### config.mk
export PLATFORM = ihp-sg13g2
export DESIGN_NAME = usb_tx_serializer_flat
export DESIGN_NICKNAME = d
export VERILOG_FILES = /design/src/rtl/usb_tx_serializer_if.sv /design/src/rtl/usb_tx_serializer.sv /design/src/flat_wrapper.sv
export SDC_FILE = /design/constraint.sdc
export NUM_CORES = 1
export LEC_CHECK = 0
export ABC_AREA = 1
export BUFFER_PORTS_ARGS = -buffer_cell sg13g2_buf_2
export CAP_MARGIN = 20
export CORE_MARGIN = 20
export CORE_UTILIZATION = 54
export DETAILED_ROUTE_END_ITERATION = 6
export PLACE_DENSITY_LB_ADDON = 0.1
export SETUP_SLACK_MARGIN = 0.3
export SLEW_MARGIN = 20
export SYNTH_ARGS = -nofsm -noshare
export SYNTH_HDL_FRONTEND = slang
export SYNTH_SLANG_ARGS = --single-unit
### constraint.sdc
create_clock -name clk36 -period 1.2 [get_ports clk36]
set_input_delay 0 -clock clk36 [delete_from_list [all_inputs] [get_ports clk36]]
set_output_delay 0 -clock clk36 [all_outputs]
set_load 0.02 [all_outputs]
### src/rtl/usb_tx_serializer_if.sv
// rtl/usb_tx_serializer_if.sv - byte-in / bit-out handshake bundle for the USB TX serializer
//
// Purpose: groups the upstream byte handshake, the downstream encoder bit
// handshake and the packet status flags of usb_tx_serializer.
// Ports (signals):
//   byte_in[7:0], byte_valid, byte_last  : packet byte from the source
//   byte_ready                           : holding register empty
//   bit_out, bit_valid, bit_last         : current bit presented to the JK encoder
//   bit_ack                              : encoder consumed the current bit
//   done, underrun, busy                 : packet status
// Modports: master = source/encoder side, slave = serializer side.
interface usb_tx_serializer_if;
  logic [7:0] byte_in;
  logic       byte_valid;
  logic       byte_last;
  logic       byte_ready;
  logic       bit_out;
  logic       bit_valid;
  logic       bit_last;
  logic       bit_ack;
  logic       done;
  logic       underrun;
  logic       busy;

  modport master (
    output byte_in, byte_valid, byte_last, bit_ack,
    input  byte_ready, bit_out, bit_valid, bit_last, done, underrun, busy
  );

  modport slave (
    input  byte_in, byte_valid, byte_last, bit_ack,
    output byte_ready, bit_out, bit_valid, bit_last, done, underrun, busy
  );
endinterface

### src/rtl/usb_tx_serializer.sv
// rtl/usb_tx_serializer.sv - LSB-first USB bit serializer with bit stuffing
//
// Purpose: takes packet bytes through a one-entry holding register, shifts
// them out LSB first to a JK encoder and inserts a 0 stuff bit after every
// run of STUFF_LEN consecutive 1 data bits (run tracked across byte
// boundaries within a packet).
// Ports:
//   clk36  : clock, rising edge
//   reset  : asynchronous, active-high
//   io     : usb_tx_serializer_if.slave (byte handshake, bit handshake, status)
module usb_tx_serializer #(
  parameter int STUFF_LEN = 6
) (
  input  logic               clk36,
  input  logic               reset,
  usb_tx_serializer_if.slave io
);

  typedef enum logic [1:0] {S_IDLE, S_SEND, S_STUFF, S_WAIT} state_e;

  localparam logic [2:0] STUFF_CNT = 3'(STUFF_LEN);
  localparam logic [2:0] STUFF_PRE = 3'(STUFF_LEN - 1);

  state_e     state_q, state_d;
  logic [7:0] hold_data_q, hold_data_d;
  logic       hold_full_q, hold_full_d;
  logic       hold_last_q, hold_last_d;
  logic [7:0] shift_q, shift_d;
  logic       shift_last_q, shift_last_d;
  logic [2:0] bit_cnt_q, bit_cnt_d;
  logic [2:0] ones_q, ones_d;
  logic       done_q, done_d;
  logic       underrun_q, underrun_d;

  logic [2:0] ones_inc;
  logic       load;
  logic       byte_end;

  assign ones_inc = shift_q[0] ? ones_q + 3'd1 : 3'd0;

  always_ff @(posedge clk36 or posedge reset) begin
    if (reset) begin
      state_q      <= S_IDLE;
      hold_data_q  <= 8'd0;
      hold_full_q  <= 1'b0;
      hold_last_q  <= 1'b0;
      shift_q      <= 8'd0;
      shift_last_q <= 1'b0;
      bit_cnt_q    <= 3'd0;
      ones_q       <= 3'd0;
      done_q       <= 1'b0;
      underrun_q   <= 1'b0;
    end else begin
      state_q      <= state_d;
      hold_data_q  <= hold_data_d;
      hold_full_q  <= hold_full_d;
      hold_last_q  <= hold_last_d;
      shift_q      <= shift_d;
      shift_last_q <= shift_last_d;
      bit_cnt_q    <= bit_cnt_d;
      ones_q       <= ones_d;
      done_q       <= done_d;
      underrun_q   <= underrun_d;
    end
  end

  always_comb begin
    state_d      = state_q;
    hold_data_d  = hold_data_q;
    hold_full_d  = hold_full_q;
    hold_last_d  = hold_last_q;
    shift_d      = shift_q;
    shift_last_d = shift_last_q;
    bit_cnt_d    = bit_cnt_q;
    ones_d       = ones_q;
    done_d       = 1'b0;
    underrun_d   = 1'b0;
    load         = 1'b0;
    byte_end     = 1'b0;

    case (state_q)
      S_IDLE: begin
        if (hold_full_q) begin
          load      = 1'b1;
          bit_cnt_d = 3'd0;
          ones_d    = 3'd0;
          state_d   = S_SEND;
        end
      end
      S_SEND: begin
        if (io.bit_ack) begin
          // The data bit is consumed here even if a stuff bit follows; the
          // wrapped bit count (0) then marks a pending byte end in STUFF.
          shift_d   = {1'b0, shift_q[7:1]};
          bit_cnt_d = bit_cnt_q + 3'd1;
          if (ones_inc == STUFF_CNT) begin
            ones_d  = 3'd0;
            state_d = S_STUFF;
          end else begin
            ones_d   = ones_inc;
            byte_end = (bit_cnt_q == 3'd7);
          end
        end
      end
      S_STUFF: begin
        if (io.bit_ack) begin
          byte_end = (bit_cnt_q == 3'd0);
          state_d  = S_SEND;
        end
      end
      S_WAIT: begin
        if (hold_full_q) begin
          load    = 1'b1;
          state_d = S_SEND;
        end
      end
      default: state_d = S_IDLE;
    endcase

    if (byte_end) begin
      if (shift_last_q) begin
        state_d = S_IDLE;
        done_d  = 1'b1;
      end else if (hold_full_q) begin
        load    = 1'b1;
        state_d = S_SEND;
      end else begin
        state_d    = S_WAIT;
        underrun_d = 1'b1;
      end
    end

    // Load needs a full holding register, accept needs an empty one, so the
    // two never collide on the same edge.
    if (load) begin
      shift_d      = hold_data_q;
      shift_last_d = hold_last_q;
      hold_full_d  = 1'b0;
    end else if (io.byte_valid && !hold_full_q) begin
      hold_data_d = io.byte_in;
      hold_last_d = io.byte_last;
      hold_full_d = 1'b1;
    end
  end

  always_comb begin
    io.byte_ready = !hold_full_q;
    io.bit_valid  = 1'b0;
    io.bit_out    = 1'b0;
    io.bit_last   = 1'b0;
    io.done       = done_q;
    io.underrun   = underrun_q;
    io.busy       = (state_q != S_IDLE);
    case (state_q)
      S_SEND: begin
        io.bit_valid = 1'b1;
        io.bit_out   = shift_q[0];
        // Final data bit is only last when it does not trigger a stuff bit.
        io.bit_last  = shift_last_q && (bit_cnt_q == 3'd7) &&
                       !(shift_q[0] && (ones_q == STUFF_PRE));
      end
      S_STUFF: begin
        io.bit_valid = 1'b1;
        io.bit_last  = shift_last_q && (bit_cnt_q == 3'd0);
      end
      default: ;
    endcase
  end

endmodule
### src/flat_wrapper.sv
// flat-port wrapper written by rule: the top's interface ports become plain ports
module usb_tx_serializer_flat 
#(
  parameter int STUFF_LEN = 6
)
  (clk36, reset, io_byte_in, io_byte_valid, io_byte_last, io_bit_ack, io_byte_ready, io_bit_out, io_bit_valid, io_bit_last, io_done, io_underrun, io_busy);
  usb_tx_serializer_if io_i ();
  input  logic clk36;
  input  logic reset;
  input wire logic [$bits(io_i.byte_in)-1:0] io_byte_in;
  input wire logic [$bits(io_i.byte_valid)-1:0] io_byte_valid;
  input wire logic [$bits(io_i.byte_last)-1:0] io_byte_last;
  input wire logic [$bits(io_i.bit_ack)-1:0] io_bit_ack;
  output wire logic [$bits(io_i.byte_ready)-1:0] io_byte_ready;
  output wire logic [$bits(io_i.bit_out)-1:0] io_bit_out;
  output wire logic [$bits(io_i.bit_valid)-1:0] io_bit_valid;
  output wire logic [$bits(io_i.bit_last)-1:0] io_bit_last;
  output wire logic [$bits(io_i.done)-1:0] io_done;
  output wire logic [$bits(io_i.underrun)-1:0] io_underrun;
  output wire logic [$bits(io_i.busy)-1:0] io_busy;
  assign io_i.byte_in = io_byte_in;
  assign io_i.byte_valid = io_byte_valid;
  assign io_i.byte_last = io_byte_last;
  assign io_i.bit_ack = io_bit_ack;
  assign io_byte_ready = io_i.byte_ready;
  assign io_bit_out = io_i.bit_out;
  assign io_bit_valid = io_i.bit_valid;
  assign io_bit_last = io_i.bit_last;
  assign io_done = io_i.done;
  assign io_underrun = io_i.underrun;
  assign io_busy = io_i.busy;
  usb_tx_serializer #(.STUFF_LEN(STUFF_LEN)) u_core (.clk36(clk36), .reset(reset), .io(io_i));
endmodule
==> results by group, run 1 <==
Routing
  – Initial drt markers: 60
  – DRC Markers: 0
  – Detailed Route WL: 5289 um
  – First-pass DRT Iterations: 4
  – Post-route ant nets: 0
  – DR WL/cell: 19.37 um
  – Drt via density: 5.498
  – Vias: 1501

Logic synthesis
  – Syn_nets: 188
  – Cell variety after synth: 21
  – Synth Warn #: 1
  – Post-synth top flop: dfrbpq_1
  – Avg Synthesized Cell Area: 15.18 sq um
  – Cells after Synth: 175
  – Synth top cells by count: 33 x nand2_1, 29 x dfrbpq_1, 23 x inv_1
  – Post-synth top area share: 53.49%
  – Area leader, netlist: dfrbpq_1
  – Sequential area share after synthesis: 53.49%
  – Count leader, synth: nand2_1
  – Synth top area cells: dfrbpq_1 53%, nand2_1 9.0%, nand3_1 7.5%, inv_1 4.7%, nand4_1 4.1%
  – Cell Area, Synth: 2656 sq um
  – Synth Register Bits: 29

Timing
  – RSZ-0062 raised after global routing: true
  – Minimum clock period: 1.095 ns
  – TNS Setup: 0 ns
  – Slew @ Worst Pin: 0.2150 ns
  – Skew final: 0.005753 ns
  – Max-fanout violation count: 0
  – Setup ws final: 0.1048 ns
  – Fin crit share: 91.26%
  – Final hold slack: 0.004991 ns
  – Final Max Tran Viols: 0
  – Worst slew margin: 91.42%
  – Fmax: 913.1 MHz
  – Hold Violations, Final: 0
  – # setup viols final: 0

Placement
  – Post-Place Cell Area: 2912 sq um
  – Dpl ws: 0.07474 ns
  – Hpwl dp: 3261 um
  – Final Wtd Congestion: 0.4956
  – I/O Buffers: 19

Floorplan
  – Die Wd: 110.1 um
  – Core ar.: 4473 sq um
  – Die height: 110.1 um
  – IO Pins: 20
  – Initial core utilization: 59.39%
  – Die area: 12130 sq um
  – Tap Count: 0
  – Row count: 17

Setup path
  – Worst setup SP type: flop
  – Crit path max fanout: 6
  – Buf/Inv on CP: 1
  – CP max stage delay: 0.21 ns
  – Critical-path cell with the highest stage delay: dfrbpq_2
  – CP Capture Type: flop
  – Crit path top cell by count: nand2_2
  – Critical path class: flop to flop
  – Critical path arrival: 1.17 ns
  – Critical path, cell by cell: nand2_2 > nor2_2 > nand3_1 > nand2_2 > nand4_1 > buf_2 > nand2_2 > nand2_2 > o21ai_1
  – Cell family with most CP delay: simple AND/OR/NAND/NOR gates
  – CP Data Required Time: 1.28 ns

Finish
  – Area of the multi-input gates: 1094 sq um
  – Final instance area: 3701 sq um
  – Share of layout cells above drive strength 1: 28.21%
  – # diodes: 0
  – Fin nets: 281
  – Reg area: 1435 sq um
  – # fillers: 175
  – Layout area overhead: 39.34%

Clock network
  – Max H-tree Level: 3
  – TritonCTS clock tree: done
  – CTS clock-pin slew for the worst setup and hold paths: 0.04 ns
  – Clock Latency Late Sink: 0.21 ns
  – Maximum clock path buffer count: 2
  – Total CTS buffers: 9
  – CTS root buffer: buf_4
  – Sink Count: 29

Global routing
  – Global-route wire length before repair: 8150 um
  – Antenna violations before repair: 0
  – Total GRT Usage: 5.942%
  – Vias in the first global route: 1408
  – Grt ovf: 0
  – Largest net degree at the start of global routing: 9

Run status
  – Status: completed

Flow run
  – Max_cap viols: 0

Power
  – PnR Total Power: 4.350 mW
  – Pwr Density: 1175 nW/um^2
  – LEAKAGE: 77.95 nW
  – IR Drop Worst-Case VDD: 7.995 mV

Worst hold path
  – Hold Path Class: input pin to flop
cells by family after synthesis:
logic type	count (synthesis)	share of synthesized area, %
DFF	29	53.49
AOI/OAI and AO/OA	24	8.467
muxes	2	1.366
and+or+nand+nor	90	29.03
buffers and inverters	30	7.650
report_power, final:
group / internal, mW / total (mW) / switching, mW
Combinational: 0.761 / 1.70 / 0.939
Clock: 0.319 / 0.560 / 0.242
Sequential: 1.94 / 2.09 / 0.154
worst reg2reg max path, stage by stage, from the launching register on:
cell      delay (ns)
dfrbpq_2        0.21
nand2_2         0.09
nor2_2          0.07
nand3_1         0.10
nand2_2         0.06
nand4_1         0.11
buf_2           0.15
nand2_2         0.06
nand2_2         0.06
o21ai_1         0.04
stage by stage:
step / std cells / utilization, %
after floorplan: 175 / -
after global placement: 206 / 65.11
after detailed placement: 206 / 65.11
after CTS: 257 / 78.22
after global routing: 273 / 82.76
final: 273 / 82.76
registers in the layout, summed over array words and instances (netlist names):
register	count
u_core.shift_q	8
u_core.io.underrun	1
u_core.hold_last_q	1
u_core.hold_full_q	1
u_core.shift_last_q	1
u_core.ones_q	3
u_core.hold_data_q	8
u_core.state_q	2
u_core.bit_cnt_q	3
u_core.io.done	1
routing by layer:
layer / up-vias / track usage, % / wire length [um]
Metal5: - / 0 / 0
Metal4: 0 / 0 / 110
Metal3: 24 / 8.597 / 2167
Metal2: 680 / 16.14 / 3010
Metal1: 797 / - / -
layout make-up:
type / instances / area share, %
Sequential cell: 29 / 38.77
Multi-Input combinational cell: 116 / 29.56
Timing Repair Buffer: 88 / 22.84
Clock buffer: 13 / 4.314
Inverter: 24 / 4.069
Clock inverter: 3 / 0.4412
cells in the final DEF (no fill, tap or decap):
cell            n
inv_2           5
a22oi_1         2
dfrbpq_1       21
a21oi_2         2
nand2_1        25
dfrbpq_2        8
inv_1          20
buf_4           9
a21oi_1        10
nand3b_1        1
nand2_2        12
mux2_1          2
nor2_1          7
and2_1          1
nor2_2          9
o21ai_1         9
buf_2          24
a21o_1          1
nor2b_2         1
nand3_1        22
buf_8           5
nand2b_1        2
dlygate4sd3_1   9
buf_1          54
nand4_1        10
inv_4           2
repair_timing:
action,CTS,global route
endpoints found under the hold margin,9,0
setup buffers,26,16
resized for setup,20,16
pin swaps,14,16
setup endpoints to repair,17,30
hold buffers,9,0
final timing paths:
path	start	end	slack [ns]	cells past startpoint
max	u_core.bit_cnt_q[1]$_DFFE_PP0P_	u_core.shift_last_q$_DFFE_PP0P_	0.10	9
min in group asynchronous	reset	u_core.hold_last_q$_DFFE_PP0P_	0.11	2
min	io_byte_valid	u_core.hold_full_q$_DFFE_PP0P_	0.005	3
min reg2reg	u_core.hold_data_q[2]$_DFFE_PP0P_	u_core.hold_data_q[2]$_DFFE_PP0P_	0.29	2
max in group asynchronous	reset	u_core.shift_q[2]$_DFFE_PP0P_	0.81	3
max reg2reg	u_core.bit_cnt_q[1]$_DFFE_PP0P_	u_core.shift_last_q$_DFFE_PP0P_	0.10	9
(Power assumes the default switching activity.)
==> inputs of run 2 (changes only) <==
--- a/config.mk
+++ b/config.mk
@@ -8,7 +8,6 @@
 export ABC_AREA = 1
 export BUFFER_PORTS_ARGS = -buffer_cell sg13g2_buf_2
 export CAP_MARGIN = 20
-export CORE_MARGIN = 20
 export CORE_UTILIZATION = 54
 export DETAILED_ROUTE_END_ITERATION = 6
 export PLACE_DENSITY_LB_ADDON = 0.1
==> run 2 against run 1 <==
  * Core utilization is 6.8 points lower
  * Cell count shrank 4.0%
  * Sequential share of layout area is 1.1 points higher
  * Sequential cell count is the same
  * Clock power grew 2%
  * Via count shrank 5.4%
  * Count of clock-buffer cells in the layout unchanged
  * Critical path depth is 1 higher
==> results by group, run 2 (synthesized netlist as in run 1, its figures left out) <==
Power
  – LEAKAGE: 98.83 nW (+27%)
  – Comb power frac: 36.5% (-2.6 points)
  – IR Drop Worst-Case VDD: 17.05 mV (+110%)
  – NetSw: 1.279 mW (-4.1%)
  – Register share of total power: 50.0% (+1.9 points)
  – Clk pwr share: 13.5% (+0.6 points)
  – PnR Total Power: 4.201 mW (-3.4%)
  – Sw frac: 30.45% (-0.22 points)
  – P_int: 2.921 mW (-3.1%)
  – Pwr Density: 1168 nW/um^2 (-0.62%)

Routing
  – DRC Markers: 0 (unchanged)
  – Post-route ant nets: 0 (unchanged)
  – Detailed Route WL: 5083 um (-3.9%)
  – Initial drt markers: 90 (+50%)
  – First-pass DRT Iterations: 4 (unchanged)
  – DR WL/cell: 19.40 um (+0.14%)
  – Vias: 1420 (-5.4%)
  – Drt via density: 5.420 (-1.4%)

Placement
  – Hpwl dp: 3305 um (+1.3%)
  – Final Wtd Congestion: 0.4850 (-2.1%)
  – I/O Buffers: 19 (unchanged)

Floorplan
  – Core ar.: 4736 sq um (+5.9%)
  – Die Wd: 105.1 um (-4.5%)
  – Die area: 11050 sq um (-8.9%)
  – IO Pins: 20 (unchanged)
  – Tap Count: 0 (unchanged)
  – Die height: 105.1 um (-4.5%)
  – Row count: 18 (+1)
  – Initial core utilization: 56.09% (-3.3 points)

Timing
  – TNS Setup: 0 ns (unchanged)
  – Slew @ Worst Pin: 0.2111 ns (-0.003942 ns)
  – Worst slew margin: 91.58% (+0.16 points)
  – Final Max Tran Viols: 0 (unchanged)
  – Fmax: 888.4 MHz (-2.7%)
  – RSZ-0062 raised after global routing: true
  – Hold Violations, Final: 0 (unchanged)
  – Fin crit share: 93.80% (+2.5 points)
  – Max-fanout violation count: 0 (unchanged)
  – Minimum clock period: 1.126 ns (+0.03042 ns)
  – Skew final: 0.005417 ns (-0.0003366 ns)
  – # setup viols final: 0 (unchanged)

Global routing
  – Metal3 Track Usage GR: 10.24% (+1.6 points)
  – Total GRT Usage: 6.840% (+0.90 points)
  – Largest net degree at the start of global routing: 9 (unchanged)
  – Grt ovf: 0 (unchanged)
  – Global-route wire length before repair: 8186 um (+0.44%)
  – GR peak layer: Metal2
  – Metal2 Usage GRT: 18.14% (+2.0 points)
  – Vias in the first global route: 1404 (-0.28%)
  – Antenna violations before repair: 0 (unchanged)
  – Metal4 Use GR: 0% (unchanged)

Setup path
  – Crit path max fanout: 8 (+2)
  – Critical path class: flop to flop
  – Critical-path cell with the highest stage delay: dfrbpq_2
  – CP Data Required Time: 1.30 ns (+0.02 ns)
  – Worst setup SP type: flop
  – Critical path arrival: 1.23 ns (+0.06 ns)
  – CP max stage delay: 0.20 ns (about the same)
  – Critical path, cell by cell: buf_1 > nor2_2 > buf_2 > buf_8 > inv_4 > nor2_2 > inv_2 > nand2_2 > a21o_1 > and2_1
  – CP Capture Type: flop
  – Crit path top cell by count: nor2_2

Clock network
  – Sink Count: 29 (unchanged)
  – CTS clock-pin slew for the worst setup and hold paths: 0.04 ns (about the same)
  – Total CTS buffers: 9 (unchanged)
  – CTS root buffer: buf_4
  – Max H-tree Level: 3 (unchanged)
  – TritonCTS clock tree: done
  – Clock Latency Late Sink: 0.22 ns (about the same)
  – Maximum clock path buffer count: 2 (unchanged)

Worst hold path
  – Hold Path Class: input pin to async pin

Run status
  – Status: completed

Finish
  – Biggest regs: u_core.hold_data_q: 8 flops, u_core.shift_q: 8 flops
  – Layout area overhead: 35.38%
  – Fin nets: 270 (-3.9%)
  – # fillers: 206 (+18%)
  – # diodes: 0 (unchanged)
  – Most frequent cells in the layout: 40 x buf_1, 27 x buf_2, 26 x nand2_1
  – Share of layout cells above drive strength 1: 29.39% (+1.2 points)
  – Most common cell after layout, fill and taps aside: buf_1

Flow run
  – Max_cap viols: 0 (unchanged)
run 2: layout make-up:
cell class              instances  area (sq um)  share of cell area, %
multi-input cells             116          1087                  30.22
flip-flops and latches         29          1435                  39.91
clock buffers                  13         159.7                  4.440
clock inverters                 3         16.33                 0.4541
repair buffers                 77         745.7                  20.74
inverters                      24         152.4                  4.238
run 2: through the flow:
step	worst slack (ns)	hold WS, ns	std cells	util, %	area [sq um]
global route	0.01741	0.1259	262	75.94	3596
CTS	0.1450	0.03989	251	72.41	3429
finish	0.07442	0.1187	262	75.94	3596
floorplan	0.2051	0.1141	175	-	2676
global placement	0.1002	0.1751	205	61.34	2905
detailed placement	0.04117	0.1784	205	61.34	2905
run 2: worst paths after layout:
kind	start	to	slack (ns)	depth (start not counted)
max	u_core.state_q[1]$_DFFE_PP0P_	u_core.ones_q[0]$_DFFE_PP0P_	0.07	10
min	reset	u_core.hold_full_q$_DFFE_PP0P_	0.12	2
max reg2reg	u_core.state_q[1]$_DFFE_PP0P_	u_core.ones_q[0]$_DFFE_PP0P_	0.07	10
min reg2reg	u_core.hold_data_q[1]$_DFFE_PP0P_	u_core.hold_data_q[1]$_DFFE_PP0P_	0.29	2
max in group asynchronous	reset	u_core.ones_q[1]$_DFFE_PP0P_	0.80	3
min in group clk36	io_bit_ack	u_core.bit_cnt_q[0]$_DFFE_PP0P_	0.18	6
run 2: repair_timing:
action                                 in CTS  in global routing
pin swaps                                  15                 16
hold buffers                                9                  1
setup endpoints to repair                  19                 30
endpoints found under the hold margin       9                  3
resized for setup                          14                 20
setup buffers                              21                 10
run 2: per-layer routing:
layer,vias up,wire length [um]
Metal1,766,-
Metal2,613,2801
Metal3,41,2045
Metal4,0,236
Metal5,-,0
run 2: critical path, delay by kind of cell (launching register included):
family | cells | cell delay, ns
compound gates | 1 | 0.13
buf+inv | 5 | 0.34
flops | 1 | 0.20
simple gates | 4 | 0.32
run 2: power groups by stage:
stage               logic, mW  clock network, mW  registers, mW
floorplan               0.902                  0           2.05
global placement         1.14                  0           2.08
detailed placement       1.18                  0           2.10
CTS                      1.37              0.581           2.09
global route             1.72              0.626           2.13
finish                   1.53              0.569           2.10
==> inputs of run 3 (changes only) <==
--- a/config.mk
+++ b/config.mk
@@ -10,6 +10,7 @@
 export CAP_MARGIN = 20
 export CORE_UTILIZATION = 54
 export DETAILED_ROUTE_END_ITERATION = 6
+export HOLD_SLACK_MARGIN = 0.15
 export PLACE_DENSITY_LB_ADDON = 0.1
 export SETUP_SLACK_MARGIN = 0.3
 export SLEW_MARGIN = 20
==> run 3 against run 2 <==
  * Critical path depth increased by 1
  * Non-clock buffer count unchanged
  * Clock skew about the same
  * Setup slack got worse by 0.019 ns
  * Core utilization increased by 1.0 points
  * Register-to-register slack got worse by 0.02 ns
  * Total power increased by 0.68%
  * Sequential power about the same
  * Fmax decreased by 1.7%
  * Combinational power increased by 3%
  * Sequential share of layout area decreased by 0.54 points
  * Sequential cell count unchanged
==> results by group, run 3 (synthesized netlist as in run 1, its figures left out) <==
Finish
  – Area of the multi-input gates: 1081 sq um (-0.50%)
  – Share of layout cells above drive strength 1: 29.01% (-0.38 points)
  – Utilization after layout: 76.97% (+1.0 points)
  – Layout area overhead: 37.23%
  – Final instance area: 3645 sq um (+1.4%)
  – Biggest regs: u_core.hold_data_q: 8 flops, u_core.shift_q: 8 flops
  – Most common cell after layout, fill and taps aside: buf_1
  – # fillers: 195 (-5.3%)
  – # diodes: 0 (unchanged)
  – Fin nets: 270 (unchanged)
  – Most frequent cells in the layout: 36 x buf_1, 27 x nand2_1, 27 x buf_2
  – Reg area: 1435 sq um (unchanged)

Power
  – NetSw: 1.273 mW (-0.46%)
  – P_int: 2.956 mW (+1.2%)
  – Sw frac: 30.11% (-0.34 points)
  – IR Drop Worst-Case VDD: 18.62 mV (+9.2%)
  – Register share of total power: 49.6% (-0.4 points)
  – Pwr Density: 1160 nW/um^2 (-0.67%)
  – LEAKAGE: 99.03 nW (+0.20%)
  – Clk pwr share: 13.4% (about the same)
  – Comb power frac: 37.0% (+0.5 points)

Routing
  – Vias: 1448 (+2.0%)
  – Detailed Route WL: 5103 um (+0.39%)
  – DRC Markers: 0 (unchanged)
  – Metal2 WL: 2769 um (-1.1%)
  – First-pass DRT Iterations: 4 (unchanged)
  – Initial drt markers: 94 (+4.4%)
  – Metal4 wire len: 318 um (+35%)
  – DR WL/cell: 19.48 um (+0.39%)
  – Drt via density: 5.527 (+2.0%)
  – Metal3 routed WL: 2015 um (-1.5%)
  – Post-route ant nets: 0 (unchanged)

Placement
  – Final Wtd Congestion: 0.4850 (unchanged)
  – Post-Place Cell Area: 2905 sq um (unchanged)
  – I/O Buffers: 19 (unchanged)
  – Dpl ws: 0.04117 ns (unchanged)
  – Hpwl dp: 3305 um (unchanged)

Timing
  – Hold Violations, Final: 0 (unchanged)
  – Final Max Tran Viols: 0 (unchanged)
  – Worst slew margin: 91.40% (-0.18 points)
  – Max-fanout violation count: 0 (unchanged)
  – Fmax: 873.6 MHz (-1.7%)
  – RSZ-0062 raised after global routing: true
  – Setup ws final: 0.05535 ns (-0.01908 ns)
  – Slew @ Worst Pin: 0.2156 ns (+0.004501 ns)
  – Fin crit share: 95.39% (+1.6 points)
  – Minimum clock period: 1.145 ns (+0.01908 ns)
  – Skew final: 0.005566 ns (+0.0001497 ns)
  – TNS Setup: 0 ns (unchanged)
  – # setup viols final: 0 (unchanged)
  – Final hold slack: 0.2919 ns (+0.1731 ns)

Floorplan
  – Row count: 18 (unchanged)
  – Core ar.: 4736 sq um (unchanged)
  – Die height: 105.1 um (unchanged)
  – Die Wd: 105.1 um (unchanged)
  – Initial core utilization: 56.09% (unchanged)
  – IO Pins: 20 (unchanged)
  – Die area: 11050 sq um (unchanged)
  – Tap Count: 0 (unchanged)

Global routing
  – Grt ovf: 0 (unchanged)
  – Largest net degree at the start of global routing: 9 (unchanged)
  – Total GRT Usage: 7.012% (+0.17 points)
  – Antenna violations before repair: 0 (unchanged)
  – Vias in the first global route: 1426 (+1.6%)
  – Global-route wire length before repair: 8380 um (+2.4%)

Setup path
  – CP Capture Type: flop
  – CP Data Required Time: 1.30 ns (about the same)
  – Worst setup SP type: flop
  – Critical path arrival: 1.25 ns (+0.02 ns)
  – Crit path max fanout: 7 (-1)
  – Critical path class: flop to flop

Clock network
  – Clock Latency Late Sink: 0.22 ns (about the same)
  – CTS clock-pin slew for the worst setup and hold paths: 0.04 ns (about the same)
  – TritonCTS clock tree: done
  – Max H-tree Level: 3 (unchanged)
  – Sink Count: 29 (unchanged)
  – Total CTS buffers: 9 (unchanged)
  – Maximum clock path buffer count: 2 (unchanged)
  – CTS root buffer: buf_4

Run status
  – Status: completed

Worst hold path
  – Hold Path Class: flop to flop

Flow run
  – Max_cap viols: 0 (unchanged)
[run 3: cell count changes in the layout (fill, tap and decap cells not counted), sizes merged]
cell         change
buf              -2
dlygate4sd3      +2
[run 3: metrics by stage]
step	total power, mW	cells
after floorplan	2.948	175
after global placement	3.222	205
after detailed placement	3.281	205
after CTS	4.045	254
after global routing	4.515	262
final	4.229	262
[run 3: worst paths after layout]
| kind | slack [ns] | end | cells after the start | startpoint |
|---|---|---|---|---|
| worst max-delay path | 0.06 | u_core.shift_q[3]$_DFFE_PP0P_ | 11 | u_core.state_q[0]$_DFFE_PP0P_ |
| worst min-delay path | 0.29 | u_core.hold_data_q[1]$_DFFE_PP0P_ | 2 | u_core.hold_data_q[1]$_DFFE_PP0P_ |
| worst max register to register | 0.06 | u_core.shift_q[3]$_DFFE_PP0P_ | 11 | u_core.state_q[0]$_DFFE_PP0P_ |
| worst min register to register | 0.29 | u_core.hold_data_q[1]$_DFFE_PP0P_ | 2 | u_core.hold_data_q[1]$_DFFE_PP0P_ |
| max in group asynchronous | 0.40 | u_core.ones_q[1]$_DFFE_PP0P_ | 4 | reset |
| min in group asynchronous | 0.51 | u_core.hold_full_q$_DFFE_PP0P_ | 3 | reset |
[run 3: worst max-delay path: stages (launching register included)]
cell      delay [ns]
dfrbpq_2        0.20
inv_4           0.04
nand2_2         0.05
buf_1           0.08
nand3_1         0.12
nand2_2         0.08
nand4_1         0.12
buf_2           0.12
buf_4           0.09
nand3_1         0.04
nand2_1         0.05
nand2_1         0.03
[run 3: final cells by class]
type	count	area share, %
clock buffer	13	4.380
clock inverter	3	0.4480
inverter	24	4.281
multi-input combinational	116	29.67
sequential	29	39.37
timing repair buffer	77	21.85
[run 3: layer usage]
layer | GRT usage (%) | part of all wire (%)
Metal5 | 0 | 0
Metal4 | 0 | 6.2
Metal3 | 10.31 | 39
Metal2 | 18.86 | 54
[run 3: timing repair]
action | in CTS | in global routing
setup buffers | 21 | 8
hold endpoints to repair | 16 | 0
gates cloned | 0 | 0
gates resized for setup | 14 | 22
hold buffers | 12 | 0
pin swaps | 15 | 16
endpoints found under the setup margin | 19 | 30
[run 3: power groups by stage]
stage	sequential (mW)	combinational, mW	clock, mW
2_1_floorplan	2.05	0.902	0
3_3_place_gp	2.08	1.14	0
3_5_place_dp	2.10	1.18	0
4_1_cts	2.09	1.37	0.581
5_1_grt	2.13	1.76	0.626
6_report	2.10	1.57	0.565
